`config.mk`:
```
export PLATFORM = ihp-sg13g2
export DESIGN_NAME = pipeline_ctrl
export DESIGN_NICKNAME = d
export VERILOG_FILES = /design/src/rtl/mips_ctrl_pkg.sv /design/src/rtl/hazard_unit.sv /design/src/rtl/pipeline_ctrl.sv
export SDC_FILE = /design/constraint.sdc
export NUM_CORES = 1
export LEC_CHECK = 0
export BUFFER_PORTS_ARGS = -buffer_cell sg13g2_buf_4
export CAP_MARGIN = 40
export CELL_PAD_IN_SITES_DETAIL_PLACEMENT = 2
export CELL_PAD_IN_SITES_GLOBAL_PLACEMENT = 2
export CORE_MARGIN = 24
export CORE_UTILIZATION = 17
export DETAILED_ROUTE_END_ITERATION = 6
export GPL_TIMING_DRIVEN = 0
export PLACE_DENSITY_LB_ADDON = 0.1
export SLEW_MARGIN = 5
export SYNTH_ARGS = -nofsm -noshare
export SYNTH_HDL_FRONTEND = slang
export SYNTH_SLANG_ARGS = --single-unit
```
`constraint.sdc`:
```
create_clock -name clk -period 0.8 [get_ports clk]
set_clock_uncertainty 0.05 [all_clocks]
set_input_delay 0 -clock clk [delete_from_list [all_inputs] [get_ports clk]]
set_output_delay 0 -clock clk [all_outputs]
set_load 0.05 [all_outputs]
```
`src/rtl/mips_ctrl_pkg.sv`:
```
// Shared constants for the MIPS pipeline control path: FSM encoding,
// the IF/ID flush instruction and the hard-wired zero register index.
package mips_ctrl_pkg;

  typedef enum logic [2:0] {
    ST_IDLE  = 3'd0,
    ST_RUN   = 3'd1,
    ST_STEP  = 3'd2,
    ST_DRAIN = 3'd3,
    ST_DONE  = 3'd4
  } ctrl_state_e;

  // sll $0,$0,0 -- the canonical MIPS NOP loaded into IF/ID on flush
  localparam logic [31:0] NOP_INSTR = 32'h0000_0000;

  localparam int ZERO_REG = 0;

endpackage

```
`src/rtl/hazard_unit.sv`:
```
// Load-use detector: a load in EX whose destination feeds either source
// of the instruction in decode. Writes to $zero never create a hazard.
module hazard_unit
  import mips_ctrl_pkg::*;
#(
  parameter int NB = 5
) (
  input  logic          mem_read,
  input  logic [NB-1:0] ex_rt,
  input  logic [NB-1:0] id_rs,
  input  logic [NB-1:0] id_rt,
  output logic          load_use
);

  assign load_use = mem_read && (ex_rt != NB'(ZERO_REG)) &&
                    ((ex_rt == id_rs) || (ex_rt == id_rt));

endmodule

```
`src/rtl/pipeline_ctrl.sv`:
```
// Pipeline sequencer: stage enables, IF/ID flush and ID/EX bubble, plus the
// run/step/drain/done lifecycle. Define PIPE_CTRL_CYCLE_COUNT_EN for the counter.
module pipeline_ctrl
  import mips_ctrl_pkg::*;
#(
  parameter int NB           = 5,
  parameter int DRAIN_CYCLES = 4
) (
  input  logic          clk,
  input  logic          reset,
  input  logic          cmd_run,
  input  logic          cmd_step,
  input  logic          halt_decoded,
  input  logic [NB-1:0] id_rs,
  input  logic [NB-1:0] id_rt,
  input  logic          flag_jump,
  input  logic          flag_jump_register,
  input  logic          ex_mem_read,
  input  logic [NB-1:0] ex_rt,
  input  logic          ex_branch_taken,
  output logic          pc_en,
  output logic          ifid_en,
  output logic          pipe_en,
  output logic          ifid_flush,
  output logic          idex_bubble,
  output logic [2:0]    state,
  output logic          step_done,
  output logic          halted,
  output logic [31:0]   cycle_count
);

  localparam int CW = (DRAIN_CYCLES > 1) ? $clog2(DRAIN_CYCLES) : 1;

  ctrl_state_e   state_q, state_n;
  logic [CW-1:0] drain_cnt;
  logic          load_use, active, halt_go, step_done_q;

  hazard_unit #(.NB(NB)) u_hazard (
    .mem_read (ex_mem_read),
    .ex_rt    (ex_rt),
    .id_rs    (id_rs),
    .id_rt    (id_rt),
    .load_use (load_use)
  );

  assign active  = (state_q == ST_RUN) || (state_q == ST_STEP);
  // A stalled or squashed HALT has not really committed to leaving decode
  assign halt_go = halt_decoded && !load_use && !ex_branch_taken;

  always_ff @(posedge clk or negedge reset) begin
    if (!reset) state_q <= ST_IDLE;
    else        state_q <= state_n;
  end

  always_comb begin
    state_n = state_q;
    case (state_q)
      ST_IDLE:  if (cmd_run) state_n = ST_RUN;
                else if (cmd_step) state_n = ST_STEP;
      ST_RUN:   if (halt_go) state_n = ST_DRAIN;
      ST_STEP:  state_n = halt_go ? ST_DRAIN : ST_IDLE;
      ST_DRAIN: if (drain_cnt == '0) state_n = ST_DONE;
      ST_DONE:  state_n = ST_DONE;
      default:  state_n = ST_IDLE;
    endcase
  end

  always_comb begin
    pc_en       = 1'b0;
    ifid_en     = 1'b0;
    pipe_en     = 1'b0;
    ifid_flush  = 1'b0;
    idex_bubble = 1'b0;
    if (active) begin
      pipe_en = 1'b1;
      if (ex_branch_taken) begin
        pc_en       = 1'b1;
        ifid_en     = 1'b1;
        ifid_flush  = 1'b1;
        idex_bubble = 1'b1;
      end else if (load_use) begin
        idex_bubble = 1'b1;
      end else begin
        pc_en      = 1'b1;
        ifid_en    = 1'b1;
        ifid_flush = flag_jump || flag_jump_register;
      end
    end else if (state_q == ST_DRAIN) begin
      pipe_en    = 1'b1;
      ifid_flush = 1'b1;
    end
  end

  always_ff @(posedge clk or negedge reset) begin
    if (!reset) begin
      drain_cnt   <= '0;
      step_done_q <= 1'b0;
    end else begin
      if (active && halt_go)
        drain_cnt <= CW'(DRAIN_CYCLES - 1);
      else if (state_q == ST_DRAIN && drain_cnt != '0)
        drain_cnt <= drain_cnt - 1'b1;
      step_done_q <= (state_q == ST_STEP) && (state_n == ST_IDLE);
    end
  end

  assign state     = state_q;
  assign step_done = step_done_q;
  assign halted    = (state_q == ST_DONE);

`ifdef PIPE_CTRL_CYCLE_COUNT_EN
  logic [31:0] cnt_q;
  always_ff @(posedge clk or negedge reset) begin
    if (!reset)       cnt_q <= '0;
    else if (pipe_en) cnt_q <= cnt_q + 32'd1;
  end
  assign cycle_count = cnt_q;
`else
  assign cycle_count = '0;
`endif

endmodule

```
`ihp-sg13g2_excerpts/config.mk`:
```
# Some lines of ihp-sg13g2/config.mk
# A value set with ?= is a default, which the design's own settings replace.
export DONT_USE_CELLS += \
sg13g2_lgcp_1 \
sg13g2_sighold \
sg13g2_slgcp_1 \
sg13g2_dfrbp_2
export IO_PLACER_V ?= Metal2
export IO_PLACER_H ?= Metal3
export CORE_MARGIN ?= 17.5
export PLACE_DENSITY ?= 0.65
export MIN_ROUTING_LAYER    ?= Metal2
export MAX_ROUTING_LAYER    ?= Metal5
```
`ihp-sg13g2_excerpts/tech.lef`:
```
# Some lines of ihp-sg13g2/lef/sg13g2_tech.lef
LAYER Metal1
  TYPE ROUTING ;
  DIRECTION HORIZONTAL ;
  PITCH 0.42 ;
  WIDTH 0.16 ;
END Metal1
LAYER Metal2
  TYPE ROUTING ;
  DIRECTION VERTICAL ;
  PITCH 0.48 ;
  WIDTH 0.20 ;
END Metal2
LAYER Metal3
  TYPE ROUTING ;
  DIRECTION HORIZONTAL ;
  PITCH 0.42 ;
  WIDTH 0.20 ;
END Metal3
LAYER Metal4
  TYPE ROUTING ;
  DIRECTION VERTICAL ;
  PITCH 0.48 ;
  WIDTH 0.20 ;
END Metal4
LAYER Metal5
  TYPE ROUTING ;
  DIRECTION HORIZONTAL ;
  PITCH 0.42 ;
  WIDTH 0.20 ;
END Metal5
# Some lines of ihp-sg13g2/lef/sg13g2_stdcell.lef
SITE CoreSite
  CLASS CORE ;
  SIZE 0.48 BY 3.78 ;
END CoreSite
```
`ihp-sg13g2_excerpts/setRC.tcl`:
```
# Some lines of ihp-sg13g2/setRC.tcl
# Resistance in kohm and capacitance in pF, per um of wire. Final timing uses extracted values instead.
set_layer_rc -layer Metal2 -resistance 2.53519E-03 -capacitance 1.69121E-04
set_layer_rc -layer Metal3 -resistance 1.54329E-03 -capacitance 1.82832E-04
set_layer_rc -layer Metal4 -resistance 6.31424E-04 -capacitance 1.66454E-04
set_layer_rc -layer Metal5 -resistance 6.84051E-04 -capacitance 8.57431E-05
set_wire_rc -signal -resistance 2.07259E-03 -capacitance 1.73072E-04
set_wire_rc -clock -resistance 2.48603E-03 -capacitance 1.44812E-04
```
`ihp-sg13g2_excerpts/cells.lib`:
```
/* Parts of the Liberty data used for synthesis and timing (excerpt, values as in the source). It
   holds, for a selection of cell families, the type with the most total area after synthesis. Some
   cells of the worst setup path after synthesis are included. Some of that path's arcs have their
   delay table, with only the index points near the path's slews and loads. Of an arc's conditions,
   only those that set its delay on the path are kept. Other cells, attributes and tables are
   omitted. */
/* ihp-sg13g2/lib/sg13g2_stdcell_typ_1p20V_25C.lib */
library (sg13g2_stdcell_typ_1p20V_25C) {
  delay_model : table_lookup;
  capacitive_load_unit (1,pf);
  leakage_power_unit : "1pW";
  time_unit : "1ns";
  voltage_unit : "1V";
  nom_temperature : 25;
  nom_voltage : 1.2;
  operating_conditions (sg13g2_stdcell_typ_1p20V_25C) {
    process : 1;
    temperature : 25;
    voltage : 1.2;
  }
  lu_table_template (TIMING_DELAY_7x7ds1) {
    variable_1 : input_net_transition;
    variable_2 : total_output_net_capacitance;
  }
  cell (sg13g2_a21oi_1) {
    area : 9.072;
    pin (Y) {
      direction : "output";
      function : "!((A1*A2)+B1)";
      timing () {
        related_pin : "B1";
        timing_sense : negative_unate;
        timing_type : combinational;
        when : "(A1 * !A2)";
        cell_rise (TIMING_DELAY_7x7ds1) {
          index_1 ("0.0186, 0.0966");
          index_2 ("0.039, 0.0648");
          values ( \
            "0.26846, 0.41776", \
            "0.303945, 0.453705" \
          );
        }
      }
    }
    pin (A1) {
      direction : "input";
      capacitance : 0.00301392;
      rise_capacitance : 0.00298592;
      fall_capacitance : 0.00304192;
    }
    pin (A2) {
      direction : "input";
      capacitance : 0.00304949;
      rise_capacitance : 0.00309582;
      fall_capacitance : 0.00300316;
    }
    pin (B1) {
      direction : "input";
      capacitance : 0.00287829;
      rise_capacitance : 0.0029488;
      fall_capacitance : 0.00280779;
    }
  }
  cell (sg13g2_buf_1) {
    area : 7.2576;
    cell_leakage_power : 110.317;
    pin (X) {
      direction : "output";
      function : "A";
      timing () {
        related_pin : "A";
        timing_sense : positive_unate;
        timing_type : combinational;
        cell_rise (TIMING_DELAY_7x7ds1) {
          index_1 ("0.3294, 0.6408");
          index_2 ("0.0234, 0.039, 0.0648");
          values ( \
            "0.202704, 0.246186, 0.317797", \
            "0.249008, 0.292117, 0.363637" \
          );
        }
      }
    }
    pin (A) {
      direction : "input";
      capacitance : 0.00226339;
      rise_capacitance : 0.00229273;
      fall_capacitance : 0.00223405;
    }
  }
  cell (sg13g2_dfrbpq_1) {
    area : 48.9888;
    cell_leakage_power : 510.516;
    pin (Q) {
      direction : "output";
      function : "IQ";
      timing () {
        related_pin : "CLK";
        timing_sense : non_unate;
        timing_type : rising_edge;
        cell_rise (TIMING_DELAY_7x7ds1) {
          index_1 ("0.0186, 0.0966");
          index_2 ("0.0648, 0.108");
          values ( \
            "0.336742, 0.456284", \
            "0.374646, 0.494267" \
          );
        }
      }
    }
    pin (CLK) {
      direction : "input";
      capacitance : 0.00276968;
      rise_capacitance : 0.00296935;
      fall_capacitance : 0.00253673;
    }
    pin (D) {
      direction : "input";
      capacitance : 0.00141962;
      rise_capacitance : 0.00140953;
      fall_capacitance : 0.00142972;
    }
    pin (RESET_B) {
      direction : "input";
      capacitance : 0.00508666;
      rise_capacitance : 0.00509659;
      fall_capacitance : 0.00507838;
    }
    ff (IQ,IQN) {
      clear : "RESET_B'";
      clocked_on : "CLK";
      next_state : "D";
    }
  }
  cell (sg13g2_nand2b_1) {
    area : 9.072;
    pin (Y) {
      direction : "output";
      function : "!(!A_N*B)";
      timing () {
        related_pin : "B";
        timing_sense : negative_unate;
        timing_type : combinational;
        cell_fall (TIMING_DELAY_7x7ds1) {
          index_1 ("0.0966, 0.174, 0.3294");
          index_2 ("0.001, 0.0234");
          values ( \
            "0.0611691, 0.167966", \
            "0.0754259, 0.198831", \
            "0.0940075, 0.24977" \
          );
        }
      }
    }
    pin (A_N) {
      direction : "input";
      capacitance : 0.00224218;
      rise_capacitance : 0.0022721;
      fall_capacitance : 0.00221226;
    }
    pin (B) {
      direction : "input";
      capacitance : 0.00302537;
      rise_capacitance : 0.00314371;
      fall_capacitance : 0.00290704;
    }
  }
  cell (sg13g2_o21ai_1) {
    area : 9.072;
    cell_leakage_power : 126.64;
    pin (Y) {
      direction : "output";
      function : "!((A1+A2)*B1)";
    }
    pin (A1) {
      direction : "input";
      capacitance : 0.00337155;
      rise_capacitance : 0.00346418;
      fall_capacitance : 0.00327892;
    }
    pin (A2) {
      direction : "input";
      capacitance : 0.0033406;
      rise_capacitance : 0.00352754;
      fall_capacitance : 0.00315366;
    }
    pin (B1) {
      direction : "input";
      capacitance : 0.00320963;
      rise_capacitance : 0.00329962;
      fall_capacitance : 0.00311964;
    }
  }
  cell (sg13g2_xor2_1) {
    area : 14.5152;
    cell_leakage_power : 184.817;
    pin (X) {
      direction : "output";
      function : "(A^B)";
      timing () {
        related_pin : "A";
        timing_sense : positive_unate;
        timing_type : combinational;
        when : "!B";
        cell_rise (TIMING_DELAY_7x7ds1) {
          index_1 ("0.174, 0.3294");
          index_2 ("0.001, 0.0234");
          values ( \
            "0.133612, 0.266107", \
            "0.170334, 0.302101" \
          );
        }
      }
    }
    pin (A) {
      direction : "input";
      capacitance : 0.00574527;
      rise_capacitance : 0.00581365;
      fall_capacitance : 0.00567688;
    }
    pin (B) {
      direction : "input";
      capacitance : 0.00513561;
      rise_capacitance : 0.00521677;
      fall_capacitance : 0.00505445;
    }
  }
}
```
* Word-level counts from Yosys, hierarchy flattened
Index checks and enable logic that the tools add are counted.
** Storage, ports and cells
- Flip-flop bits (word level) :: 6
- Input bits :: 24
** Cells by class
- $add $sub $neg :: 1
- Equal/unequal tests :: 6
- Muxes and demuxes :: 19
- Reductions and logical operators :: 18
** Operators with widths (count)
- $pmux W3 S5 :: 1
- $mux W3 :: 4
- $mux W1 :: 11
- $eq A5 B5 Y1 :: 2
- $logic_and A1 B1 Y1 :: 7
- $eq A3 B2 Y1 const B :: 2
- $logic_not A3 Y1 :: 2
- $mux W2 :: 3
- $reduce_bool A5 Y1 :: 1
- $reduce_bool A2 Y1 :: 2
- $eq A3 B1 Y1 const B :: 1
- $eq A3 B3 Y1 const B :: 1
- $logic_or A1 B1 Y1 :: 3
- $logic_not A1 Y1 :: 2
- $logic_not A2 Y1 :: 1
- $sub A2 B1 Y2 const B :: 1

* Depth between registers and ports, before layout
- Word-level depth :: 10
- Mapped depth :: 6

* Modules after synthesis
A second synthesis with hierarchy kept.
** Second synthesis, totals
- Cells, all modules :: 96
- Area, all modules :: 1164.8 um^2
** By module, submodules not included
- pipeline_ctrl :: times used 1, cells each 79, area an instance 936.2 um^2
- hazard_unit :: times used 1, cells each 17, area an instance 228.6 um^2

* Least setup slack after synthesis
OpenSTA, ideal clock, no wires.
- Path kind :: register to output
- From :: register state_q[0] (netlist: state[0])
- To :: output port pc_en
- Arrival :: 1.293 ns
- Data required time :: 0.750 ns
- Path slack :: -0.543 ns
- Cell stages (with the launch flop) :: 5
- Path through :: dfrbpq_1 xor2_1 nand2b_1 a21oi_1 buf_1
** On the way
- Cells in the longest elaborated chain, start to end :: 3
- Elaborated cells between the ends (all ways) :: 4
- Classes of those cells :: eq/ne (2); mux (1); reduce/logical (1)
** RTL lines
- start: declaration :: line pipeline_ctrl.sv:34 : ctrl_state_e state_q, state_n;
- start signal: assignment :: line pipeline_ctrl.sv:52 : else state_q <= state_n;
- $eq A3 B1 Y1 / $eq A3 B2 Y1 (equally long branches) :: line pipeline_ctrl.sv:46 : assign active = (state_q == ST_RUN) || (state_q == ST_STEP);
- $logic_or A1 B1 Y1 * :: line pipeline_ctrl.sv:46
- $mux W1 *
- end: declaration :: line pipeline_ctrl.sv:21 : output logic pc_en,
Every way passes the cells marked *; elsewhere a longest branch is shown, timed or not.

* Worst setup path in the final report
- From :: register state_q[1] (netlist: state[1])
- To :: output port ifid_flush
** On the way
- Cells in the longest elaborated chain, start to end :: 3
- Elaborated cells between the ends (all ways) :: 6
- Classes of those cells :: eq/ne (3); mux (2); reduce/logical (1)
** RTL lines
- $eq A3 B2 Y1 (tied with other cells) :: line pipeline_ctrl.sv:88 : end else if (state_q == ST_DRAIN) begin
- $mux W1 / $logic_or A1 B1 Y1 (equally long branches) :: line pipeline_ctrl.sv:88, pipeline_ctrl.sv:46
- $mux W1 * :: line pipeline_ctrl.sv:74 : if (active) begin
- end: declaration :: line pipeline_ctrl.sv:24 : output logic ifid_flush,
Marked as above.

* The excerpt's cells in the synthesized netlist
** Instances and area
- dfrbpq_1 :: count 6, area 293.9 um^2
- buf_1 :: count 33, area 239.5 um^2
- xor2_1 :: count 11, area 159.7 um^2
- o21ai_1 :: count 8, area 72.6 um^2
- a21oi_1 :: count 5, area 45.4 um^2
- nand2b_1 :: count 4, area 36.3 um^2
- types not in the excerpt (12) :: count 30, area 268.4 um^2
- all cells :: count 97, area 1115.7 um^2

* Slew, load and delay along the worst setup path after synthesis
OpenSTA, ideal clock, no wires.
** Launch
- Path kind :: register to output
- Launch clock arrival :: 0.0000 ns
** Arc by arc
- dfrbpq_1 :: arc CLK to Q, edges rise to rise, input slew 0.0000 ns, fanout 9, load 0.0760 pF, cell delay 0.3588 ns, arrival at the output 0.3588 ns
- xor2_1 :: arc A to X, edges rise to rise, input slew 0.3141 ns, fanout 2, load 0.0054 pF, cell delay 0.1929 ns, arrival at the output 0.5517 ns
- nand2b_1 :: arc B to Y, edges rise to fall, input slew 0.1016 ns, fanout 2, load 0.0056 pF, cell delay 0.0843 ns, arrival at the output 0.6360 ns
- a21oi_1 :: arc B1 to Y, edges fall to rise, input slew 0.0547 ns, fanout 2, load 0.0523 pF, cell delay 0.3619 ns, arrival at the output 0.9979 ns
- buf_1 :: arc A to X, edges rise to rise, input slew 0.4514 ns, fanout 1, load 0.0500 pF, cell delay 0.2947 ns, arrival at the output 1.2926 ns
** End of the path
- Arrival :: 1.2926 ns
- Data required time :: 0.7500 ns
- Path slack :: -0.5426 ns

==> out/metrics.yaml <==
outcome: "complete, but fails checks"
violations: "setup timing"
critPathMaxFanout: 4
grt_pass1_wl_mm: 6.14
yosys.cell_count.top_type: "buf_1"
fmax_mhz: 1000
cts_buffer_depth: 2
final_cells: 179
pin_count: 66
dp_hpwl_mm: 3.80
tap_cells: 0
drcViolationCount: 0
fillerInstances: 462
ys_warn_count: 1
path_cells: "xor2_1 > nor2b_2 > o21ai_1 > o21ai_1 > buf_4"
num_rows: 20
cts_tree: "built"
clock_latency_ns: 0.16
power_density_mw_per_mm2: 1360
io_buffers: 33
core-area_mm2: 0.00610
dp.cells: 162
power.switching_w: 0.00123
fin_crit_ns: 0.999
antennaDiodeCount: 0
setup_violations: 12
hold_viol: 0
rr_worst_depth: 6
irDropWorstVdd_v: 0.0272
rsz0062_at_grt: "true"
ys.flop_type: "dfrbpq_1"
routedWlPerCell_um: 24.3
synth_largest_area_cell: "dfrbpq_1"
area_growth_pct: 86.0
antenna_found_initial: 0
slowest_stage: "dfrbpq_2"
die-width_um: 129
root_buffer: "buf_4"
first_global_vias: 822
netlist_area_mm2: 0.00112
hold_start: "ex_branch_taken"
grt_overflow_total: 0
seqPwrFrac: 0.233
cts_made_buffers: 3
start_util: 0.183
metal3WireLength_mm: 2.19
antenna_left: 0
synthTopCellsByArea: "dfrbpq_1 26%, buf_1 21%, xor2_1 14%"
gp_congestion: 0.544
r2r_start: "state[1]"
holdPathEnd: "state[0]"
synth_top_area_share: 0.263
htree_levels: 1
routed-via-count: 719
wirelength_mm: 4.34
drtPass1Iterations: 4
ys_ff_latch: 6
hold_path_class: "in -> reg"
final.setup.tns_ns: -1.37
worst_pin_slew_ns: 0.228
pwr-share-clk: 0.078
synth_seq_area_share: 0.263
clk_pin_slew_worst_paths_ns: 0.03
grtUsageTotal: 0.0347
p_leak_nw: 257
syn_avg_cell_area_um2: 11.5
relSlewSlack: 0.909
drv_fanout: 0
maxCapViolCount: 0
num-nets-final: 204
crit_arrival_ns: 0.95
worstPathRequired_ns: 0.75
hold_depth: 4
path_common_cell: "o21ai_1"
power.share.switching: 0.436
ys_types: 18
fin_util: 0.340
fp.dieH_um: 129
timing.final.crit_share: 1.25
netlist_top_cells_count: "33 x buf_1, 11 x xor2_1, 8 x o21ai_1"
grt_max_degree: 9
cts.sinks: 6
viasPerCell: 4.02
p_int_w: 0.00159
fin_ws_ns: -0.199
r2r_end: "drain_cnt[0]"
slew_viol_final: 0
cp_slowest_stage_delay_ns: 0.20
dr_wl_metal4_um: 0
drive_above_1_share: 0.291
start_kind: "flop"
syn_inst: 97
rrSetupSlack_ns: -0.18
path_class: "reg -> out"
metal2_length_mm: 2.15
worst_setup_path_end_kind: "output pin"
p_comb_frac: 0.689
drtIter0Drc: 20
dieArea_mm2: 0.0166
-- registers in the layout, indices dropped and copies added, names as in the netlist --
name and count:
drain_cnt 2, step_done 1, state 3
-- cell type report --
class | count | area (µm²) | share of cell area
Buffer | 33 | 241 | 0.116
Clock buffer | 4 | 50.8 | 0.0245
Inverter | 3 | 16.3 | 0.00787
Multi-Input combinational cell | 54 | 579 | 0.279
Sequential cell | 6 | 299 | 0.144
Tie cell | 32 | 232 | 0.112
Timing Repair Buffer | 47 | 657 | 0.316
-- critical path, delay by kind of cell (launching register included) --
family / cells / cell delay, ns
flip-flops: 1 / 0.20
AO/OA/AOI/OAI: 2 / 0.17
buffers and inverters: 1 / 0.16
AND/OR/NAND/NOR: 1 / 0.15
XOR/XNOR: 1 / 0.12
-- power by group through the flow --
stage / Sequential [W] / Combinational, W / Clock, W
final: 0.000657 / 0.00194 / 0.000221
after global routing: 0.000673 / 0.00208 / 0.000239
after detailed placement: 0.000667 / 0.00154 / 0
after CTS: 0.000669 / 0.00180 / 0.000226
after global placement: 0.000688 / 0.00149 / 0
after floorplan: 0.000765 / 0.000907 / 0
-- cell usage in the layout, fill, tap and decap left out --
cell type and count:
or4_1 1, a21oi_1 3, dfrbpq_1 3, a21oi_2 2, buf_8 6, nand2_1 3, nand3_1 1, or2_2 1
dfrbpq_2 3, xor2_1 11, buf_1 42, inv_1 3, and2_2 1, nor2b_2 1, dlygate4sd3_1 1, nor2_2 1
buf_2 4, a22oi_1 3, buf_4 31, o21ai_1 8, tielo 32, nor3_2 2, nor2_1 6, and2_1 1
nor2b_1 4, nor3_1 1, nand2b_1 4
-- how the worst max path moves through the flow --
| stage | to | slack [ns] | cells past startpoint | from |
|---|---|---|---|---|
| 6_report | ifid_flush | -0.20 | 5 | state[1] |
| 5_1_grt | ifid_flush | -0.29 | 5 | state[1] |
| 4_1_cts | ifid_flush | -0.25 | 6 | state[0] |
| 3_5_place_dp | state[1] | -0.30 | 6 | state[0] |
| 3_3_place_gp | state[1] | -0.17 | 5 | state[0] |
| 2_1_floorplan | ifid_flush | -0.28 | 4 | state[0] |
-- routing by layer --
layer / track usage / up-vias / share of wire
Metal5: 0 / - / 0
Metal4: 0 / 0 / 0
Metal3: 0.0621 / 0 / 0.50
Metal2: 0.0784 / 300 / 0.50
Metal1: - / 419 / -
-- kinds of logic (layout without fill, tap and decap cells) --
logic type / after synthesis / after routing / synth area share
buffers and inverters: 36 / 87 / 0.229
and+or+nand+nor: 27 / 27 / 0.223
AOI/OAI and AO/OA: 16 / 16 / 0.135
xor gates and xnor gates: 11 / 11 / 0.143
DFF: 6 / 6 / 0.263
other: 1 / 32 / 0.00650
-- per-stage QoR --
step	power [W]	worst slack, ns	instance area (µm²)	hold slack [ns]
2_1_floorplan	0.00167	-0.279	1360	0.0470
3_3_place_gp	0.00218	-0.167	1840	0.156
3_5_place_dp	0.00221	-0.304	1850	0.157
4_1_cts	0.00270	-0.253	2000	0.0652
5_1_grt	0.00299	-0.290	2080	0.0861
6_report	0.00282	-0.199	2080	0.0583
-- what timing repair did --
item                                   CTS  global route
hold buffers                             1             0
resized for setup                        8             7
setup endpoints to repair               11            12
endpoints found under the hold margin    6             0
setup buffers                            5             8
pin swaps                                2             3
Note: power is estimated with default switching activity, not from simulation.
